This design was run with a modified .lib file in place of the original IHP SG13G2 PDK's. Gate delays, capacitances and power were changed (see the excerpt below), so these are not the results of the original IHP SG13G2. The PDK's .lef, .gds and wire RC files are unchanged.

**src/rtl/alu_status_unit_pkg.sv**
```systemverilog
// Shared definitions for the ALU / status-register stage: P bit positions,
// the reset value of P, the ALU operation encoding and the op-strobe decoder.
package alu_status_unit_pkg;

    // Bit positions inside P = {N,V,1,B,D,I,Z,C}
    localparam int P_C = 0;
    localparam int P_Z = 1;
    localparam int P_I = 2;
    localparam int P_D = 3;
    localparam int P_B = 4;
    localparam int P_U = 5;
    localparam int P_V = 6;
    localparam int P_N = 7;

    // Bit5 set, I set, everything else clear
    localparam logic [7:0] P_RESET_DEFAULT = 8'h24;

    // Resolved ALU operation after strobe prioritisation
    typedef enum logic [2:0] {
        OP_NONE = 3'd0,
        OP_SUM  = 3'd1,
        OP_SR   = 3'd2,
        OP_AND  = 3'd3,
        OP_EOR  = 3'd4,
        OP_OR   = 3'd5
    } alu_op_e;

    // Several strobes may be asserted at once; SUMS > SRS > ANDS > EORS > ORS
    function automatic alu_op_e decode_op(
        input logic sums,
        input logic srs,
        input logic ands,
        input logic eors,
        input logic ors
    );
        alu_op_e op;
        op = OP_NONE;
        if (sums) begin
            op = OP_SUM;
        end else if (srs) begin
            op = OP_SR;
        end else if (ands) begin
            op = OP_AND;
        end else if (eors) begin
            op = OP_EOR;
        end else if (ors) begin
            op = OP_OR;
        end
        return op;
    endfunction

endpackage

```
**src/rtl/alu_status_unit_bcd_adjust.sv**
```systemverilog
// NMOS-6502 style decimal adder: adds two packed-BCD bytes with carry-in and
// applies the +6 per-nibble correction. Only present when ALU_DECIMAL_EN is
// defined; the binary-only build has no use for it.
`ifdef ALU_DECIMAL_EN
module alu_bcd_adjust (
    input  logic [7:0] a,
    input  logic [7:0] b,
    input  logic       cin,
    output logic [7:0] sum,
    output logic       carry
);

    logic [5:0] lo_raw;
    logic [5:0] lo_adj;
    logic       half_carry;
    logic [5:0] hi_raw;
    logic [5:0] hi_adj;

    // Low nibble first; its decimal carry feeds the high nibble
    always_comb begin
        lo_raw     = 6'(a[3:0]) + 6'(b[3:0]) + 6'(cin);
        half_carry = 1'b0;
        lo_adj     = lo_raw;
        if (lo_raw > 6'd9) begin
            lo_adj     = lo_raw + 6'd6;
            half_carry = 1'b1;
        end

        hi_raw = 6'(a[7:4]) + 6'(b[7:4]) + 6'(half_carry);
        carry  = 1'b0;
        hi_adj = hi_raw;
        if (hi_raw > 6'd9) begin
            hi_adj = hi_raw + 6'd6;
            carry  = 1'b1;
        end

        sum = {hi_adj[3:0], lo_adj[3:0]};
    end

endmodule
`endif

```
**src/rtl/alu_status_unit.sv**
```systemverilog
// 6502 ALU stage (AI/BI input latches, ADD hold register, registered carry and
// overflow) plus the processor status register P. Everything is clocked on
// clk_ph2 with a synchronous active-high reset.
// Optional feature macro: ALU_DECIMAL_EN -- when defined, SUMS honours the D
// flag with NMOS-6502 BCD correction; otherwise SUMS is always binary and D is
// only stored.
import alu_status_unit_pkg::*;

module alu_status_unit #(
    parameter logic [7:0] P_RESET = P_RESET_DEFAULT
) (
    input  logic       clk_ph2,
    input  logic       rst,
    input  logic [7:0] sb,
    input  logic [7:0] db,
    input  logic       ir5,
    input  logic       SB_ADD,
    input  logic       Z_ADD,
    input  logic       DB_ADD,
    input  logic       nDB_ADD,
    input  logic       nONE_ADD,
    input  logic       C_ONE,
    input  logic       SUMS,
    input  logic       ANDS,
    input  logic       EORS,
    input  logic       ORS,
    input  logic       SRS,
    input  logic       ACR_C,
    input  logic       AVR_V,
    input  logic       DBZ_Z,
    input  logic       DB7_N,
    input  logic       IR5_C,
    input  logic       IR5_I,
    input  logic       IR5_D,
    output logic [7:0] add,
    output logic       acr,
    output logic       avr,
    output logic [7:0] p
);

    logic [7:0] ai_q;
    logic [7:0] bi_q;
    logic [7:0] a_op;
    logic [7:0] b_op;
    logic [7:0] add_q;
    logic [7:0] add_d;
    logic       acr_q;
    logic       acr_d;
    logic       avr_q;
    logic       avr_d;
    logic [7:0] p_q;
    logic [7:0] p_d;
    logic       cin;
    logic [8:0] bin_sum;
    logic       bin_ovf;
    logic [7:0] sum_result;
    logic       sum_carry;
    alu_op_e    alu_op;

    // Operands seen by this cycle's op are what the latches will capture at
    // this edge, so a select and a strobe in the same cycle work together
    always_comb begin
        a_op = ai_q;
        if (Z_ADD) begin
            a_op = 8'h00;
        end else if (SB_ADD) begin
            a_op = sb;
        end

        b_op = bi_q;
        if (nONE_ADD) begin
            b_op = 8'hFF;
        end else if (nDB_ADD) begin
            b_op = ~db;
        end else if (DB_ADD) begin
            b_op = db;
        end
    end

    assign cin     = C_ONE | p_q[P_C];
    assign bin_sum = {1'b0, a_op} + {1'b0, b_op} + {8'h00, cin};
    assign bin_ovf = (a_op[7] == b_op[7]) & (bin_sum[7] != a_op[7]);
    assign alu_op  = decode_op(SUMS, SRS, ANDS, EORS, ORS);

`ifdef ALU_DECIMAL_EN
    logic [7:0] dec_sum;
    logic       dec_carry;

    alu_bcd_adjust u_bcd (
        .a     (a_op),
        .b     (b_op),
        .cin   (cin),
        .sum   (dec_sum),
        .carry (dec_carry)
    );

    // Decimal mode swaps in the corrected sum and decimal carry; overflow
    // still comes from the binary sum
    always_comb begin
        sum_result = bin_sum[7:0];
        sum_carry  = bin_sum[8];
        if (p_q[P_D]) begin
            sum_result = dec_sum;
            sum_carry  = dec_carry;
        end
    end
`else
    // Binary-only build: D flag has no effect on the adder
    always_comb begin
        sum_result = bin_sum[7:0];
        sum_carry  = bin_sum[8];
    end
`endif

    // Result selection; with no strobe the hold registers keep their value
    always_comb begin
        add_d = add_q;
        acr_d = acr_q;
        avr_d = avr_q;
        case (alu_op)
            OP_SUM: begin
                add_d = sum_result;
                acr_d = sum_carry;
                avr_d = bin_ovf;
            end
            OP_SR: begin
                add_d = {cin, a_op[7:1]};
                acr_d = a_op[0];
                avr_d = 1'b0;
            end
            OP_AND: begin
                add_d = a_op & b_op;
                acr_d = 1'b0;
                avr_d = 1'b0;
            end
            OP_EOR: begin
                add_d = a_op ^ b_op;
                acr_d = 1'b0;
                avr_d = 1'b0;
            end
            OP_OR: begin
                add_d = a_op | b_op;
                acr_d = 1'b0;
                avr_d = 1'b0;
            end
            default: begin
                add_d = add_q;
                acr_d = acr_q;
                avr_d = avr_q;
            end
        endcase
    end

    // Flag loads read the registered acr/avr, i.e. the previous op's result,
    // even when an op strobe lands in the same cycle
    always_comb begin
        p_d = p_q;
        if (IR5_C) begin
            p_d[P_C] = ir5;
        end else if (ACR_C) begin
            p_d[P_C] = acr_q;
        end
        if (DBZ_Z) begin
            p_d[P_Z] = (db == 8'h00);
        end
        if (IR5_I) begin
            p_d[P_I] = ir5;
        end
        if (IR5_D) begin
            p_d[P_D] = ir5;
        end
        if (AVR_V) begin
            p_d[P_V] = avr_q;
        end
        if (DB7_N) begin
            p_d[P_N] = db[7];
        end
        p_d[P_B] = P_RESET[P_B];
        p_d[P_U] = 1'b1;
    end

    // State registers; reset drops any op strobed in the same cycle
    always_ff @(posedge clk_ph2) begin
        if (rst) begin
            ai_q  <= 8'h00;
            bi_q  <= 8'h00;
            add_q <= 8'h00;
            acr_q <= 1'b0;
            avr_q <= 1'b0;
            p_q   <= P_RESET | 8'h20;
        end else begin
            ai_q  <= a_op;
            bi_q  <= b_op;
            add_q <= add_d;
            acr_q <= acr_d;
            avr_q <= avr_d;
            p_q   <= p_d;
        end
    end

    assign add = add_q;
    assign acr = acr_q;
    assign avr = avr_q;
    assign p   = p_q;

endmodule

```
**config.mk**
```make
export PLATFORM = ihp-sg13g2
export DESIGN_NAME = alu_status_unit
export DESIGN_NICKNAME = d
export VERILOG_FILES = /design/src/rtl/alu_status_unit_pkg.sv /design/src/rtl/alu_status_unit_bcd_adjust.sv /design/src/rtl/alu_status_unit.sv
export SDC_FILE = /design/constraint.sdc
export NUM_CORES = 1
export LEC_CHECK = 0
export BUFFER_PORTS_ARGS = -buffer_cell sg13g2_buf_1
export CAP_MARGIN = 0
export CORE_UTILIZATION = 32
export CTS_CLUSTER_DIAMETER = 100
export DETAILED_ROUTE_END_ITERATION = 8
export GPL_ROUTABILITY_DRIVEN = 0
export HOLD_SLACK_MARGIN = 0.05
export LIB_FILES = /design/modified/sg13g2_stdcell_typ_1p20V_25C.lib
export RECOVER_POWER = 100
export SYNTH_ARGS = -nofsm -noshare
export SYNTH_HDL_FRONTEND = slang
export SYNTH_SLANG_ARGS = --single-unit
```
**constraint.sdc**
```tcl
create_clock -name clk_ph2 -period 1.7 [get_ports clk_ph2]
set_input_delay 0.17 -clock clk_ph2 [delete_from_list [all_inputs] [get_ports clk_ph2]]
set_output_delay 0.17 -clock clk_ph2 [all_outputs]
set_load 0.1 [all_outputs]
```
**ihp-sg13g2_excerpts/config.mk**
```make
# Some lines of ihp-sg13g2/config.mk
# A value set with ?= is a default, which the design's own settings replace.
export DONT_USE_CELLS += \
sg13g2_lgcp_1 \
sg13g2_sighold \
sg13g2_slgcp_1 \
sg13g2_dfrbp_2
export IO_PLACER_V ?= Metal2
export IO_PLACER_H ?= Metal3
export MIN_ROUTING_LAYER    ?= Metal2
export MAX_ROUTING_LAYER    ?= Metal5
```
**ihp-sg13g2_excerpts/tech.lef**
```lef
# Some lines of ihp-sg13g2/lef/sg13g2_tech.lef
LAYER Metal2
  TYPE ROUTING ;
  DIRECTION VERTICAL ;
  PITCH 0.48 ;
  WIDTH 0.20 ;
END Metal2
LAYER Metal3
  TYPE ROUTING ;
  DIRECTION HORIZONTAL ;
  PITCH 0.42 ;
  WIDTH 0.20 ;
END Metal3
LAYER Metal4
  TYPE ROUTING ;
  DIRECTION VERTICAL ;
  PITCH 0.48 ;
  WIDTH 0.20 ;
END Metal4
LAYER Metal5
  TYPE ROUTING ;
  DIRECTION HORIZONTAL ;
  PITCH 0.42 ;
  WIDTH 0.20 ;
END Metal5
# Some lines of ihp-sg13g2/lef/sg13g2_stdcell.lef
SITE CoreSite
  CLASS CORE ;
  SIZE 0.48 BY 3.78 ;
END CoreSite
```
**ihp-sg13g2_excerpts/setRC.tcl**
```tcl
# Some lines of ihp-sg13g2/setRC.tcl
# kohm/um and pF/um, for estimates until the routed wires are extracted.
set_layer_rc -layer Metal2 -resistance 2.53519E-03 -capacitance 1.69121E-04
set_layer_rc -layer Metal3 -resistance 1.54329E-03 -capacitance 1.82832E-04
set_layer_rc -layer Metal4 -resistance 6.31424E-04 -capacitance 1.66454E-04
set_layer_rc -layer Metal5 -resistance 6.84051E-04 -capacitance 8.57431E-05
set_wire_rc -signal -resistance 2.07259E-03 -capacitance 1.73072E-04
set_wire_rc -clock -resistance 2.48603E-03 -capacitance 1.44812E-04
```
**ihp-sg13g2_excerpts/modified/cells.lib**
```liberty
/* Modified .lib (not the original IHP SG13G2 values) */
/* Excerpt of the modified library that the flow read. Cells: for some kinds of gate, the type with
   the most instances after synthesis of the first run. It also covers part of the worst setup path
   after layout of the first run. Some of that path's arcs have their delay table, with only the
   index points near the path's slews and loads. Where several tables fit an arc's edges, the
   slowest sets its delay; tables that set no delay on this path are left out. The other tables are
   samples, cut to their first index points. Other cells, attributes and tables are omitted. */
/* /design/modified/sg13g2_stdcell_typ_1p20V_25C.lib (modified) */
library (sg13g2_stdcell_typ_1p20V_25C) {
  delay_model : table_lookup;
  capacitive_load_unit (1,pf);
  leakage_power_unit : "1pW";
  time_unit : "1ns";
  voltage_unit : "1V";
  nom_voltage : 1.2;
  power_lut_template (POWER_7x7ds1) {
    variable_1 : input_transition_time;
    variable_2 : total_output_net_capacitance;
  }
  lu_table_template (TIMING_DELAY_7x7ds1) {
    variable_1 : input_net_transition;
    variable_2 : total_output_net_capacitance;
  }
  power_lut_template (passive_POWER_7x1ds1) {
    variable_1 : input_transition_time;
  }
  cell (sg13g2_a21oi_1) {
    area : 9.072;
    cell_leakage_power : 283.903;
    pin (Y) {
      direction : "output";
      function : "!((A1*A2)+B1)";
    }
    pin (A1) {
      direction : "input";
      capacitance : 0.0029235;
    }
    pin (A2) {
      direction : "input";
      capacitance : 0.00295801;
    }
    pin (B1) {
      direction : "input";
      capacitance : 0.00279194;
    }
  }
  cell (sg13g2_a221oi_1) {
    area : 14.5152;
    pin (Y) {
      direction : "output";
      function : "!((A1*A2)+(B1*B2)+C1)";
      timing () {
        related_pin : "B1";
        timing_sense : negative_unate;
        timing_type : combinational;
        when : "(A1 * !A2 * B2 * !C1)";
        cell_rise (TIMING_DELAY_7x7ds1) {
          index_1 ("0.0186, 0.0966, 0.174");
          index_2 ("0.001, 0.0234");
          values ( \
            "0.0916182, 0.284383", \
            "0.117221, 0.312912", \
            "0.135923, 0.33784" \
          );
        }
      }
    }
    pin (A1) {
      direction : "input";
      capacitance : 0.00287755;
    }
    pin (A2) {
      direction : "input";
      capacitance : 0.0029124;
    }
    pin (B1) {
      direction : "input";
      capacitance : 0.00283679;
    }
    pin (B2) {
      direction : "input";
      capacitance : 0.00292997;
    }
    pin (C1) {
      direction : "input";
      capacitance : 0.00277022;
    }
  }
  cell (sg13g2_and2_1) {
    area : 9.072;
    cell_leakage_power : 224.304;
    pin (X) {
      direction : "output";
      function : "(A*B)";
      timing () {
        related_pin : "A";
        timing_sense : positive_unate;
        timing_type : combinational;
        cell_rise (TIMING_DELAY_7x7ds1) {
          index_1 ("0.0186, 0.0966");
          index_2 ("0.001, 0.0234");
          values ( \
            "0.0636456, 0.129679", \
            "0.0945477, 0.161515" \
          );
        }
      }
    }
    pin (A) {
      direction : "input";
      capacitance : 0.00213575;
    }
    pin (B) {
      direction : "input";
      capacitance : 0.00213034;
    }
  }
  cell (sg13g2_buf_1) {
    area : 7.2576;
    cell_leakage_power : 194.158;
    pin (X) {
      direction : "output";
      function : "A";
      timing () {
        related_pin : "A";
        timing_sense : positive_unate;
        timing_type : combinational;
        cell_rise (TIMING_DELAY_7x7ds1) {
          index_1 ("0.0186, 0.0966");
          index_2 ("0.0234, 0.039, 0.0648");
          values ( \
            "0.0864863, 0.119168, 0.173114", \
            "0.111921, 0.144656, 0.198517" \
          );
        }
      }
    }
    pin (A) {
      direction : "input";
      capacitance : 0.00224076;
    }
  }
  cell (sg13g2_dfrbpq_1) {
    area : 48.9888;
    cell_leakage_power : 617.724;
    pin (Q) {
      direction : "output";
      function : "IQ";
      timing () {
        related_pin : "CLK";
        timing_sense : non_unate;
        timing_type : rising_edge;
        cell_rise (TIMING_DELAY_7x7ds1) {
          index_1 ("0.0186, 0.0966");
          index_2 ("0.001, 0.0234");
          values ( \
            "0.126613, 0.17946", \
            "0.157045, 0.210359" \
          );
        }
      }
    }
    pin (CLK) {
      direction : "input";
      capacitance : 0.00357289;
      internal_power () {
        rise_power (passive_POWER_7x1ds1) {
          index_1 ("0.0186, 0.0966");
          values ( \
            "0.00872697, 0.0084218" \
          );
        }
      }
    }
    pin (D) {
      direction : "input";
      capacitance : 0.00183131;
    }
    pin (RESET_B) {
      direction : "input";
      capacitance : 0.00656179;
    }
    ff (IQ,IQN) {
      clear : "RESET_B'";
      clocked_on : "CLK";
      next_state : "D";
    }
  }
  cell (sg13g2_inv_1) {
    area : 5.4432;
    cell_leakage_power : 91.9847;
    pin (Y) {
      direction : "output";
      function : "!(A)";
      timing () {
        related_pin : "A";
        timing_sense : negative_unate;
        timing_type : combinational;
        cell_rise (TIMING_DELAY_7x7ds1) {
          index_1 ("0.0186, 0.0966");
          index_2 ("0.001, 0.0234");
          values ( \
            "0.0111049, 0.0458443", \
            "0.02151, 0.0687847" \
          );
        }
      }
    }
    pin (A) {
      direction : "input";
      capacitance : 0.00309685;
    }
  }
  cell (sg13g2_mux2_1) {
    area : 18.144;
    cell_leakage_power : 551.799;
    pin (X) {
      direction : "output";
      function : "(!S*A0)+(S*A1)";
    }
    pin (A0) {
      direction : "input";
      capacitance : 0.0035591;
    }
    pin (A1) {
      direction : "input";
      capacitance : 0.0036923;
    }
    pin (S) {
      direction : "input";
      capacitance : 0.0064644;
    }
  }
  cell (sg13g2_mux2_2) {
    area : 19.9584;
    pin (X) {
      direction : "output";
      function : "(!S*A0)+(S*A1)";
      timing () {
        related_pin : "S";
        timing_sense : negative_unate;
        timing_type : combinational;
        when : "(A0 * !A1)";
        cell_fall (TIMING_DELAY_7x7ds1) {
          index_1 ("0.0186, 0.0966, 0.174");
          index_2 ("0.001, 0.0468, 0.078");
          values ( \
            "0.12157, 0.181301, 0.210208", \
            "0.146921, 0.206844, 0.235602", \
            "0.163114, 0.22289, 0.251775" \
          );
        }
      }
    }
    pin (A0) {
      direction : "input";
      capacitance : 0.00354826;
    }
    pin (A1) {
      direction : "input";
      capacitance : 0.00368035;
    }
    pin (S) {
      direction : "input";
      capacitance : 0.00645399;
    }
  }
  cell (sg13g2_nand2_1) {
    area : 7.2576;
    cell_leakage_power : 133.243;
    pin (Y) {
      direction : "output";
      function : "!(A*B)";
      timing () {
        related_pin : "A";
        timing_sense : negative_unate;
        timing_type : combinational;
        cell_rise (TIMING_DELAY_7x7ds1) {
          index_1 ("0.0186, 0.0966");
          index_2 ("0.001, 0.0234");
          values ( \
            "0.0127221, 0.0486418", \
            "0.0244751, 0.0725273" \
          );
        }
      }
      internal_power () {
        related_pin : "B";
        rise_power (POWER_7x7ds1) {
          index_1 ("0.0186, 0.0966, 0.174");
          index_2 ("0.001, 0.0234");
          values ( \
            "0.00226342, 0.00243461", \
            "0.00208641, 0.00227666", \
            "0.0022214, 0.0022051" \
          );
        }
      }
    }
    pin (A) {
      direction : "input";
      capacitance : 0.00366513;
    }
    pin (B) {
      direction : "input";
      capacitance : 0.00378221;
    }
  }
  cell (sg13g2_nor2_1) {
    area : 7.2576;
    cell_leakage_power : 157.555;
    pin (Y) {
      direction : "output";
      function : "!(A+B)";
    }
    pin (A) {
      direction : "input";
      capacitance : 0.00331434;
    }
    pin (B) {
      direction : "input";
      capacitance : 0.00318178;
    }
  }
  cell (sg13g2_nor3_1) {
    area : 9.072;
    pin (Y) {
      direction : "output";
      function : "!(A+B+C)";
      timing () {
        related_pin : "B";
        timing_sense : negative_unate;
        timing_type : combinational;
        cell_fall (TIMING_DELAY_7x7ds1) {
          index_1 ("0.0966, 0.174, 0.3294");
          index_2 ("0.001, 0.0234, 0.039");
          values ( \
            "0.0327629, 0.0728149, 0.093941", \
            "0.0421177, 0.093636, 0.11838", \
            "0.0545602, 0.124997, 0.156579" \
          );
        }
      }
    }
    pin (A) {
      direction : "input";
      capacitance : 0.00328197;
    }
    pin (B) {
      direction : "input";
      capacitance : 0.00329426;
    }
    pin (C) {
      direction : "input";
      capacitance : 0.00315965;
    }
  }
  cell (sg13g2_o21ai_1) {
    area : 9.072;
    cell_leakage_power : 277.342;
    pin (Y) {
      direction : "output";
      function : "!((A1+A2)*B1)";
      timing () {
        related_pin : "A2";
        timing_sense : negative_unate;
        timing_type : combinational;
        cell_rise (TIMING_DELAY_7x7ds1) {
          index_1 ("0.0186, 0.0966");
          index_2 ("0.001, 0.0234, 0.039");
          values ( \
            "0.0421083, 0.155782, 0.23309", \
            "0.0632861, 0.181434, 0.258996" \
          );
        }
      }
      timing () {
        related_pin : "B1";
        timing_sense : negative_unate;
        timing_type : combinational;
        when : "(!A1 * A2)";
        cell_fall (TIMING_DELAY_7x7ds1) {
          index_1 ("0.0186, 0.0966");
          index_2 ("0.001, 0.0234, 0.039");
          values ( \
            "0.0219834, 0.0903031, 0.136573", \
            "0.0369495, 0.118732, 0.165698" \
          );
        }
      }
      internal_power () {
        related_pin : "B1";
        rise_power (POWER_7x7ds1) {
          index_1 ("0.0186, 0.0966");
          index_2 ("0.001, 0.0234");
          values ( \
            "0.00222672, 0.00290197", \
            "0.00202507, 0.00259164" \
          );
        }
      }
    }
    pin (A1) {
      direction : "input";
      capacitance : 0.0030344;
    }
    pin (A2) {
      direction : "input";
      capacitance : 0.00300654;
    }
    pin (B1) {
      direction : "input";
      capacitance : 0.00288867;
    }
  }
  cell (sg13g2_or2_1) {
    area : 9.072;
    cell_leakage_power : 222.896;
    pin (X) {
      direction : "output";
      function : "(A+B)";
      timing () {
        related_pin : "A";
        timing_sense : positive_unate;
        timing_type : combinational;
        cell_rise (TIMING_DELAY_7x7ds1) {
          index_1 ("0.0186, 0.0966, 0.174");
          index_2 ("0.001, 0.0234");
          values ( \
            "0.0281833, 0.0611705", \
            "0.0467652, 0.080014", \
            "0.0587485, 0.092432" \
          );
        }
      }
    }
    pin (A) {
      direction : "input";
      capacitance : 0.00222187;
    }
    pin (B) {
      direction : "input";
      capacitance : 0.00206741;
    }
  }
  cell (sg13g2_tiehi) {
    area : 7.2576;
    cell_leakage_power : 125.423;
    pin (L_HI) {
      direction : "output";
      function : "1";
    }
  }
  cell (sg13g2_xnor2_1) {
    area : 14.5152;
    cell_leakage_power : 379.796;
    pin (Y) {
      direction : "output";
      function : "!(A^B)";
      timing () {
        related_pin : "A";
        timing_sense : non_unate;
        timing_type : combinational;
        cell_fall (TIMING_DELAY_7x7ds1) {
          index_1 ("0.0966, 0.174");
          index_2 ("0.001, 0.0234");
          values ( \
            "0.047837, 0.11193", \
            "0.0594839, 0.131692" \
          );
        }
      }
    }
    pin (A) {
      direction : "input";
      capacitance : 0.00522826;
    }
    pin (B) {
      direction : "input";
      capacitance : 0.00473213;
    }
  }
}
```
# results with the modified .lib
# Cells and area after synthesis of the first run, for the excerpt's cell types
# cell n area_um2
set synth_cells_by_type {}
lappend synth_cells_by_type {nand2_1 41 297.6}
lappend synth_cells_by_type {nor2_1 37 268.5}
lappend synth_cells_by_type {dfrbpq_1 32 1567.6}
lappend synth_cells_by_type {o21ai_1 32 290.3}
lappend synth_cells_by_type {a21oi_1 30 272.2}
lappend synth_cells_by_type {mux2_1 13 235.9}
lappend synth_cells_by_type {xnor2_1 10 145.2}
lappend synth_cells_by_type {nor3_1 10 90.7}
lappend synth_cells_by_type {inv_1 10 54.4}
lappend synth_cells_by_type {a221oi_1 8 116.1}
lappend synth_cells_by_type {buf_1 8 58.1}
lappend synth_cells_by_type {or2_1 6 54.4}
lappend synth_cells_by_type {mux2_2 5 99.8}
lappend synth_cells_by_type {and2_1 5 45.4}
lappend synth_cells_by_type {tiehi 1 7.3}
lappend synth_cells_by_type {{other types (16)} 50 598.8}
lappend synth_cells_by_type {{all cells} 298 4202.2}

# Slew, load and delay along the final worst setup path of the first run
# Extracted parasitics: loads include the wires, and delays are computed at the effective capacitance, not at the whole load.
dict set report layout_path_start {
  path_kind {input to register}
  port_arrival_ns 0.1700
}
# cell arc edges input_wire_delay_ns input_transition_ns fanout load_pF arc_delay_ns t_out_ns
set layout_arcs {}
lappend layout_arcs {buf_1 {A to X} {rise to rise} 0.0000 0.0001 4 0.0265 0.0867 0.2568}
lappend layout_arcs {buf_1 {A to X} {rise to rise} 0.0004 0.0855 6 0.0400 0.1429 0.4001}
lappend layout_arcs {mux2_2 {S to X} {rise to fall} 0.0002 0.1260 1 0.0051 0.1584 0.5586}
lappend layout_arcs {o21ai_1 {A2 to Y} {fall to rise} 0.0000 0.0302 3 0.0125 0.1037 0.6624}
lappend layout_arcs {a21oi_1 {A2 to Y} {rise to fall} 0.0001 0.1108 4 0.0169 0.1448 0.8073}
lappend layout_arcs {o21ai_1 {A1 to Y} {fall to rise} 0.0001 0.1188 1 0.0040 0.0880 0.8954}
lappend layout_arcs {o21ai_1 {B1 to Y} {rise to fall} 0.0000 0.0591 3 0.0185 0.0883 0.9838}
lappend layout_arcs {a21oi_1 {A1 to Y} {fall to rise} 0.0003 0.0926 2 0.0121 0.1342 1.1183}
lappend layout_arcs {xnor2_1 {A to Y} {rise to fall} 0.0002 0.1251 1 0.0052 0.0646 1.1830}
lappend layout_arcs {a221oi_1 {B1 to Y} {fall to rise} 0.0000 0.0360 1 0.0041 0.1244 1.3075}
lappend layout_arcs {nor3_1 {B to Y} {rise to fall} 0.0000 0.1315 1 0.0022 0.0394 1.3470}
dict set report layout_path_end {
  arrival_time_ns 1.3470
  t_required_ns 1.7736
  slack_ns 0.4266
}

# results with the modified .lib
==> results.yml, run 1 <==
grt:
  antenna_found_initial: 0
  grt_pass1_wl_um: 14100
  grt_overflow: 0
  grt_max_degree: 9
  grt_pass1_vias: 2289
  grt_usage: 0.0563
power_and_ir_drop:
  ir_drop_uv: 7490
  power_density_mw_per_mm2: 349
  p_leak_nw: 1040
cells_and_area:
  n_fill_cell: 832
  diodes: 0
  nets: 429
  drive_gt1_frac: 0.0410
  areaGrowthSynthToFinish_pct: 14.8
  fin_area_sq_mm: 0.00482
  final_cells: 390
setup_path:
  r2r_slack_ns: 0.53
  startpoint_type: "primary input"
  startpoint: "DB_ADD"
  rr_endpoint: "add[3]"
  crit_arrival_ns: 1.35
  cp_slowest_cell: "mux2_2"
  reg2reg_depth: 10
  cpPeakStageDelay_ns: 0.16
  worstPathMaxFanout: 6
  worst_path_most_repeated_cell: "o21ai_1"
  crit_family: "compound AO/OA/AOI/OAI gates"
  critPathBufInv: 2
  worstPathRequired_ns: 1.77
  crit_type: "primary input to flip-flop"
  crit_path_end_kind: "flip-flop"
  timing.rr.start: "bi_q[1]"
  path_cells: "buf_1 > buf_1 > mux2_2 > o21ai_1 > a21oi_1 > o21ai_1 > o21ai_1 > a21oi_1 > xnor2_1 > a221oi_1 > nor3_1"
drt:
  ant_nets: 0
  metal4_length_um: 288
  drc: 0
  wire_per_inst_um: 22.6
  dr.pass1.iters: 4
  vias: 2210
  metal2_length_um: 4490
  routed_wirelength_um: 8830
  viasPerCell: 5.67
  dr_wl_metal3_um: 4040
  dr.first_iter.drc_count: 110
clock_network:
  cts_tree: "built"
  cts_setup_buffers: 0
  h-tree-depth: 3
  clockBufferDepth: 2
  clock_sinks: 32
  cts_root_buf: "buf_4"
  cts_hold_buffers: 0
  clock_latency_ns: 0.17
  cts_made_buffers: 9
  cts_resized: 0
  clk_pin_slew_ns: 0.03
yosys:
  avgSynthCellArea_sq_um: 14.1
  ys_ff_latch: 32
  netlist_instances: 298
  synth_cell_types: 31
  yosysSeqAreaShare: 0.373
  yosys_warnings: 1
  syn_area_sq_mm: 0.00420
timing:
  drv_fanout: 0
  min_period_ns: 1.27
  whs_ns: 0.122
  worst_pin_slew_ns: 0.332
  fmax_mhz: 785
  slew_headroom: 0.868
  drv_slew: 0
  hold_violations: 0
  finClkSkew_ns: 0.00318
  rsz0062_at_grt: "no"
  fin_tns_setup_ns: 0
  period_share: 0.749
  setup_viol: 0
min_path:
  whs_path_depth: 2
  min_from: "Z_ADD"
  hold_class: "primary input to flip-flop"
  min_to: "ai_q[7]"
die:
  start_util: 0.336
  die_width_um: 150
  tapCellCount: 0
  die_area_sq_mm: 0.0224
  ioPinCount: 55
  die_h_um: 150
  fp.coreArea_sq_mm: 0.0125
  row_count: 29
placement:
  dp_hpwl_um: 7100
  placed_area_sq_mm: 0.00470
  port_buffers: 52
  dp.cells: 381
flow_run:
  timing.max_cap.violations: 0
status:
  status: "finished, final reports clean"
-- registers in the layout (all words and copies together), names as in the netlist --
signal / cells
add: 8
bi_q: 8
acr: 1
ai_q: 8
avr: 1
p: 6
-- cell families (layout without fill, tap and decap cells) --
| group | Yosys count | in the layout | share of synthesized area |
|---|---|---|---|
| compound gates | 75 | 75 | 0.177 |
| xor+xnor | 11 | 11 | 0.0380 |
| buf+inv | 28 | 88 | 0.0691 |
| simple gates | 132 | 132 | 0.259 |
| other cells | 2 | 34 | 0.00345 |
| mux | 18 | 18 | 0.0799 |
| flops | 32 | 32 | 0.373 |
-- metrics by stage --
step	total power [mW]	setup WS (ns)	utilization
6_report	1.68	0.427	0.385
5_1_grt	1.78	0.327	0.385
4_1_cts	1.70	0.439	0.386
3_5_place_dp	1.33	0.272	0.375
3_3_place_gp	1.32	0.310	0.375
2_1_floorplan	1.24	0.498	-
-- layout make-up --
type / instances / area (sq um) / share of cell area
Tie cell: 34 / 247 / 0.0511
Inverter: 10 / 54.4 / 0.0113
Timing Repair Buffer: 69 / 501 / 0.104
Sequential cell: 32 / 1570 / 0.325
Multi-Input combinational cell: 236 / 2320 / 0.482
Clock buffer: 9 / 131 / 0.0271
-- power breakdown --
part	internal, mW	total, mW	switching (mW)
Clock	0.157	0.361	0.203
Sequential	0.850	0.865	0.0152
Combinational	0.152	0.455	0.303
Total	1.16	1.68	0.521
-- worst reg2reg max path: stages (launching register included) --
cell	delay, ns
dfrbpq_1	0.14
mux2_1	0.09
o21ai_1	0.10
buf_1	0.13
nor2_1	0.04
nor2_1	0.09
a21o_1	0.13
o21ai_1	0.04
xnor2_1	0.06
a221oi_1	0.22
nor3_1	0.05
-- layer usage --
metal,up-vias,global-route usage,share of wire
Metal5,-,0,0.00034
Metal4,3,0.000206,0.033
Metal3,53,0.0910,0.46
Metal2,963,0.139,0.51
Metal1,1191,-,-
-- cells in the mapped netlist --
| library cell | instances | area [sq um] |
|---|---|---|
| a21oi_2 | 1 | 14.5 |
| tielo | 1 | 7.26 |
| or3_2 | 1 | 14.5 |
| o21ai_1 | 32 | 290 |
| nor3_1 | 10 | 90.7 |
| a21oi_1 | 30 | 272 |
| mux2_2 | 5 | 99.8 |
| nand2b_1 | 10 | 90.7 |
| nor3_2 | 1 | 16.3 |
| xor2_1 | 1 | 14.5 |
| buf_4 | 4 | 58.1 |
| nor2_1 | 37 | 269 |
| or3_1 | 2 | 25.4 |
| or2_1 | 6 | 54.4 |
| nor2b_1 | 8 | 72.6 |
| a21o_1 | 4 | 50.8 |
| nand2_1 | 41 | 298 |
| inv_1 | 10 | 54.4 |
| nand3b_1 | 3 | 38.1 |
| a221oi_1 | 8 | 116 |
| dfrbpq_1 | 32 | 1570 |
| buf_16 | 1 | 45.4 |
| tiehi | 1 | 7.26 |
| buf_1 | 8 | 58.1 |
| and2_1 | 5 | 45.4 |
| nand3_1 | 6 | 54.4 |
| buf_8 | 2 | 47.2 |
| xnor2_1 | 10 | 145 |
| buf_2 | 3 | 27.2 |
| mux2_1 | 13 | 236 |
| nor4_1 | 2 | 21.8 |
-- worst max-delay path by stage --
stage,endpoint,slack [ns],depth (start not counted)
finish,add[5],0.43,11
global route,add[5],0.33,11
global placement,avr,0.31,11
CTS,avr,0.44,11
floorplan,add[5],0.50,9
detailed placement,avr,0.27,11
-- cell usage in the layout, fill, tap and decap left out --
| cell | instances |
|---|---|
| or2_1 | 6 |
| and2_1 | 5 |
| tiehi | 33 |
| inv_1 | 10 |
| a221oi_1 | 8 |
| nor4_1 | 2 |
| nand2b_1 | 10 |
| mux2_1 | 13 |
| nand2_1 | 41 |
| nor2b_1 | 8 |
| nand3b_1 | 3 |
| buf_4 | 9 |
| xor2_1 | 1 |
| or3_1 | 2 |
| mux2_2 | 5 |
| or3_2 | 1 |
| nor3_2 | 1 |
| a21o_1 | 4 |
| tielo | 1 |
| a21oi_1 | 31 |
| o21ai_1 | 32 |
| xnor2_1 | 10 |
| dfrbpq_1 | 32 |
| nor2_1 | 37 |
| nor3_1 | 10 |
| buf_1 | 69 |
| nand3_1 | 6 |
Note: power is estimated with default switching activity, not from simulation.
==> run 2: changes to the inputs <==
--- a/config.mk
+++ b/config.mk
@@ -5,6 +5,7 @@
 export SDC_FILE = /design/constraint.sdc
 export NUM_CORES = 1
 export LEC_CHECK = 0
+export ABC_AREA = 1
 export BUFFER_PORTS_ARGS = -buffer_cell sg13g2_buf_1
 export CAP_MARGIN = 0
 export CORE_UTILIZATION = 32
==> constraint.sdc (replaced) <==
create_clock -name clk_ph2 -period 1.1 [get_ports clk_ph2]
set_input_delay 0.11 -clock clk_ph2 [delete_from_list [all_inputs] [get_ports clk_ph2]]
set_output_delay 0.11 -clock clk_ph2 [all_outputs]
set_load 0.1 [all_outputs]
# results with the modified .lib
==> results.yml, run 2 <==
status:
  status: "finished, final reports clean"
die:
  ioPinCount: 55
  die_width_um: 148
  die_area_sq_mm: 0.0219
  die_h_um: 148
  fp.coreArea_sq_mm: 0.0123
  row_count: 29
  tapCellCount: 0
  start_util: 0.331
setup_path:
  worst_path_most_repeated_cell: "nand2_2"
  critical_path_depth: 20
  cp_slowest_cell: "dfrbpq_1"
  crit_family: "simple AND/OR/NAND/NOR gates"
  cpPeakStageDelay_ns: 0.14
  startpoint: "ai_q[0]"
  crit_path_end_kind: "flip-flop"
  worstPathRequired_ns: 1.18
  reg2reg_depth: 20
  r2r_slack_ns: 0.12
  worstPathMaxFanout: 4
  critPathCapture: "add[7]"
  crit_type: "flip-flop to flip-flop"
  timing.rr.start: "ai_q[0]"
  crit_arrival_ns: 1.05
  startpoint_type: "flip-flop"
  critPathBufInv: 0
  rr_endpoint: "add[7]"
  path_cells: "nand2b_1 > nand3_1 > nor2b_1 > o21ai_1 > nand2_1 > nand2_1 > nand2_2 > nand2_2 > nand2_2 > nand2_2 > nand2_2 > nand2_2 > nand2_2 > nand2_2 > nand2_2 > nand2_1 > nand2_1 > nor2b_1 > nor2b_1 > nor2b_1"
yosys:
  avgSynthCellArea_sq_um: 12.4
  netlist_top_cells_area: "dfrbpq_1 38%, nand2_1 8.9%, inv_1 6.7%"
  synthFlopType: "dfrbpq_1"
  synth_cell_types: 28
  yosys.area.top_type: "dfrbpq_1"
  yosysTopAreaCellShare: 0.385
  yosys_warnings: 1
  syn_area_sq_mm: 0.00407
  yosysSeqAreaShare: 0.385
  ys_ff_latch: 32
  synth_common_cells: "50 x inv_1, 50 x nand2_1, 32 x dfrbpq_1, 28 x nand3_1, 27 x nor2_1"
  netlist_instances: 329
drt:
  routed_wirelength_um: 8200
  dr.first_iter.drc_count: 65
  wire_per_inst_um: 19.3
  dr_wl_metal3_um: 3620
  ant_nets: 0
  drc: 0
  dr.pass1.iters: 4
  vias: 2186
  metal4_length_um: 196
  viasPerCell: 5.14
  metal2_length_um: 4380
placement:
  placed_area_sq_mm: 0.00465
  pre_cts_ws_ns: 0.0177
  port_buffers: 52
  dp_hpwl_um: 6820
  dp.cells: 416
clock_network:
  cts_tree: "built"
  clockBufferDepth: 2
  h-tree-depth: 3
  clock_latency_ns: 0.16
  clock_sinks: 32
  cts_resized: 0
  cts_hold_buffers: 0
  cts_made_buffers: 9
  cts_root_buf: "buf_4"
  clk_pin_slew_ns: 0.03
  cts_setup_buffers: 0
power_and_ir_drop:
  p_sw_mw: 0.832
  p_leak_nw: 1010
  power_frac_clock: 0.209
  seq_power_share: 0.515
  p_comb_frac: 0.276
  p_total_mw: 2.61
  power_density_mw_per_mm2: 548
  intPower_mw: 1.77
  p_sw_frac: 0.319
  ir_drop_uv: 5540
grt:
  antenna_found_initial: 0
  grt_max_degree: 9
  busiest_layer: "Metal2"
  grt_pass1_vias: 2225
  grt_usage: 0.0540
  grt.metal4_usage: 0
  grt_overflow: 0
  grt_pass1_wl_um: 13300
  use_metal2: 0.134
  gr-usage-metal3: 0.0871
timing:
  layout_setup_ws_ns: 0.123
  hold_violations: 0
  min_period_ns: 0.977
  whs_ns: 0.0755
  period_share: 0.888
  worst_pin_slew_ns: 0.324
  fin_tns_setup_ns: 0
  slew_headroom: 0.871
  rsz0062_at_grt: "no"
  finClkSkew_ns: 0.00778
  drv_fanout: 0
  setup_viol: 0
  fmax_mhz: 1020
  drv_slew: 0
cells_and_area:
  final_cells: 425
  multiInputGateArea_sq_mm: 0.00203
  nets: 464
  n_fill_cell: 841
  drive_gt1_frac: 0.0659
  final_cell_mix: "63 x buf_1, 53 x nand2_1, 50 x inv_1"
  diodes: 0
  layout_commonest_cell: "buf_1"
  areaGrowthSynthToFinish_pct: 16.6
  seq_area_sq_mm: 0.00157
  utilization: 0.386
  fin_area_sq_mm: 0.00475
min_path:
  hold_class: "primary input to flip-flop"
flow_run:
  timing.max_cap.violations: 0
[run 2: logic make-up after synthesis]
logic type	count (synthesis)	synth area share
xor gates and xnor gates	1	0.00356
other	2	0.00356
buffers and inverters	62	0.107
and+or+nand+nor	180	0.380
DFF	32	0.385
AOI/OAI and AO/OA	52	0.121
[run 2: cell type report]
| cell class | instances | share of cell area |
|---|---|---|
| clock buffer | 9 | 0.0275 |
| inverter | 53 | 0.0649 |
| multi-input combinational | 233 | 0.427 |
| sequential | 32 | 0.330 |
| tie | 34 | 0.0519 |
| timing repair buffer | 64 | 0.0982 |
[run 2: power by group through the flow]
stage	logic, mW	registers, mW	clock network [mW]
5_1_grt	0.786	1.35	0.629
2_1_floorplan	0.408	1.53	0
3_5_place_dp	0.727	1.35	0
3_3_place_gp	0.718	1.35	0
6_report	0.719	1.34	0.544
4_1_cts	0.729	1.34	0.574
[run 2: worst min-delay path by stage]
stage	endpoint	from	depth (start not counted)	slack (ns)
final	p[3]	IR5_D	2	0.08
after floorplan	p[1]	DBZ_Z	1	0.18
after CTS	p[3]	IR5_D	2	0.06
after global placement	p[2]	p[2]	2	0.22
after detailed placement	p[2]	p[2]	2	0.22
after global routing	p[0]	IR5_C	3	0.06
[run 2: metal layers]
metal   up-vias  share of wire
Metal1     1227              -
Metal2      929           0.53
Metal5        -              0
Metal3       30           0.44
Metal4        0          0.024
[run 2: worst register-to-register path, stage by stage (launching register included)]
cell,delay [ns]
dfrbpq_1,0.14
nand2b_1,0.04
nand3_1,0.08
nor2b_1,0.06
o21ai_1,0.08
nand2_1,0.06
nand2_1,0.03
nand2_2,0.04
nand2_2,0.02
nand2_2,0.04
nand2_2,0.02
nand2_2,0.04
nand2_2,0.02
nand2_2,0.03
nand2_2,0.02
nand2_2,0.04
nand2_1,0.03
nand2_1,0.02
nor2b_1,0.04
nor2b_1,0.03
nor2b_1,0.02
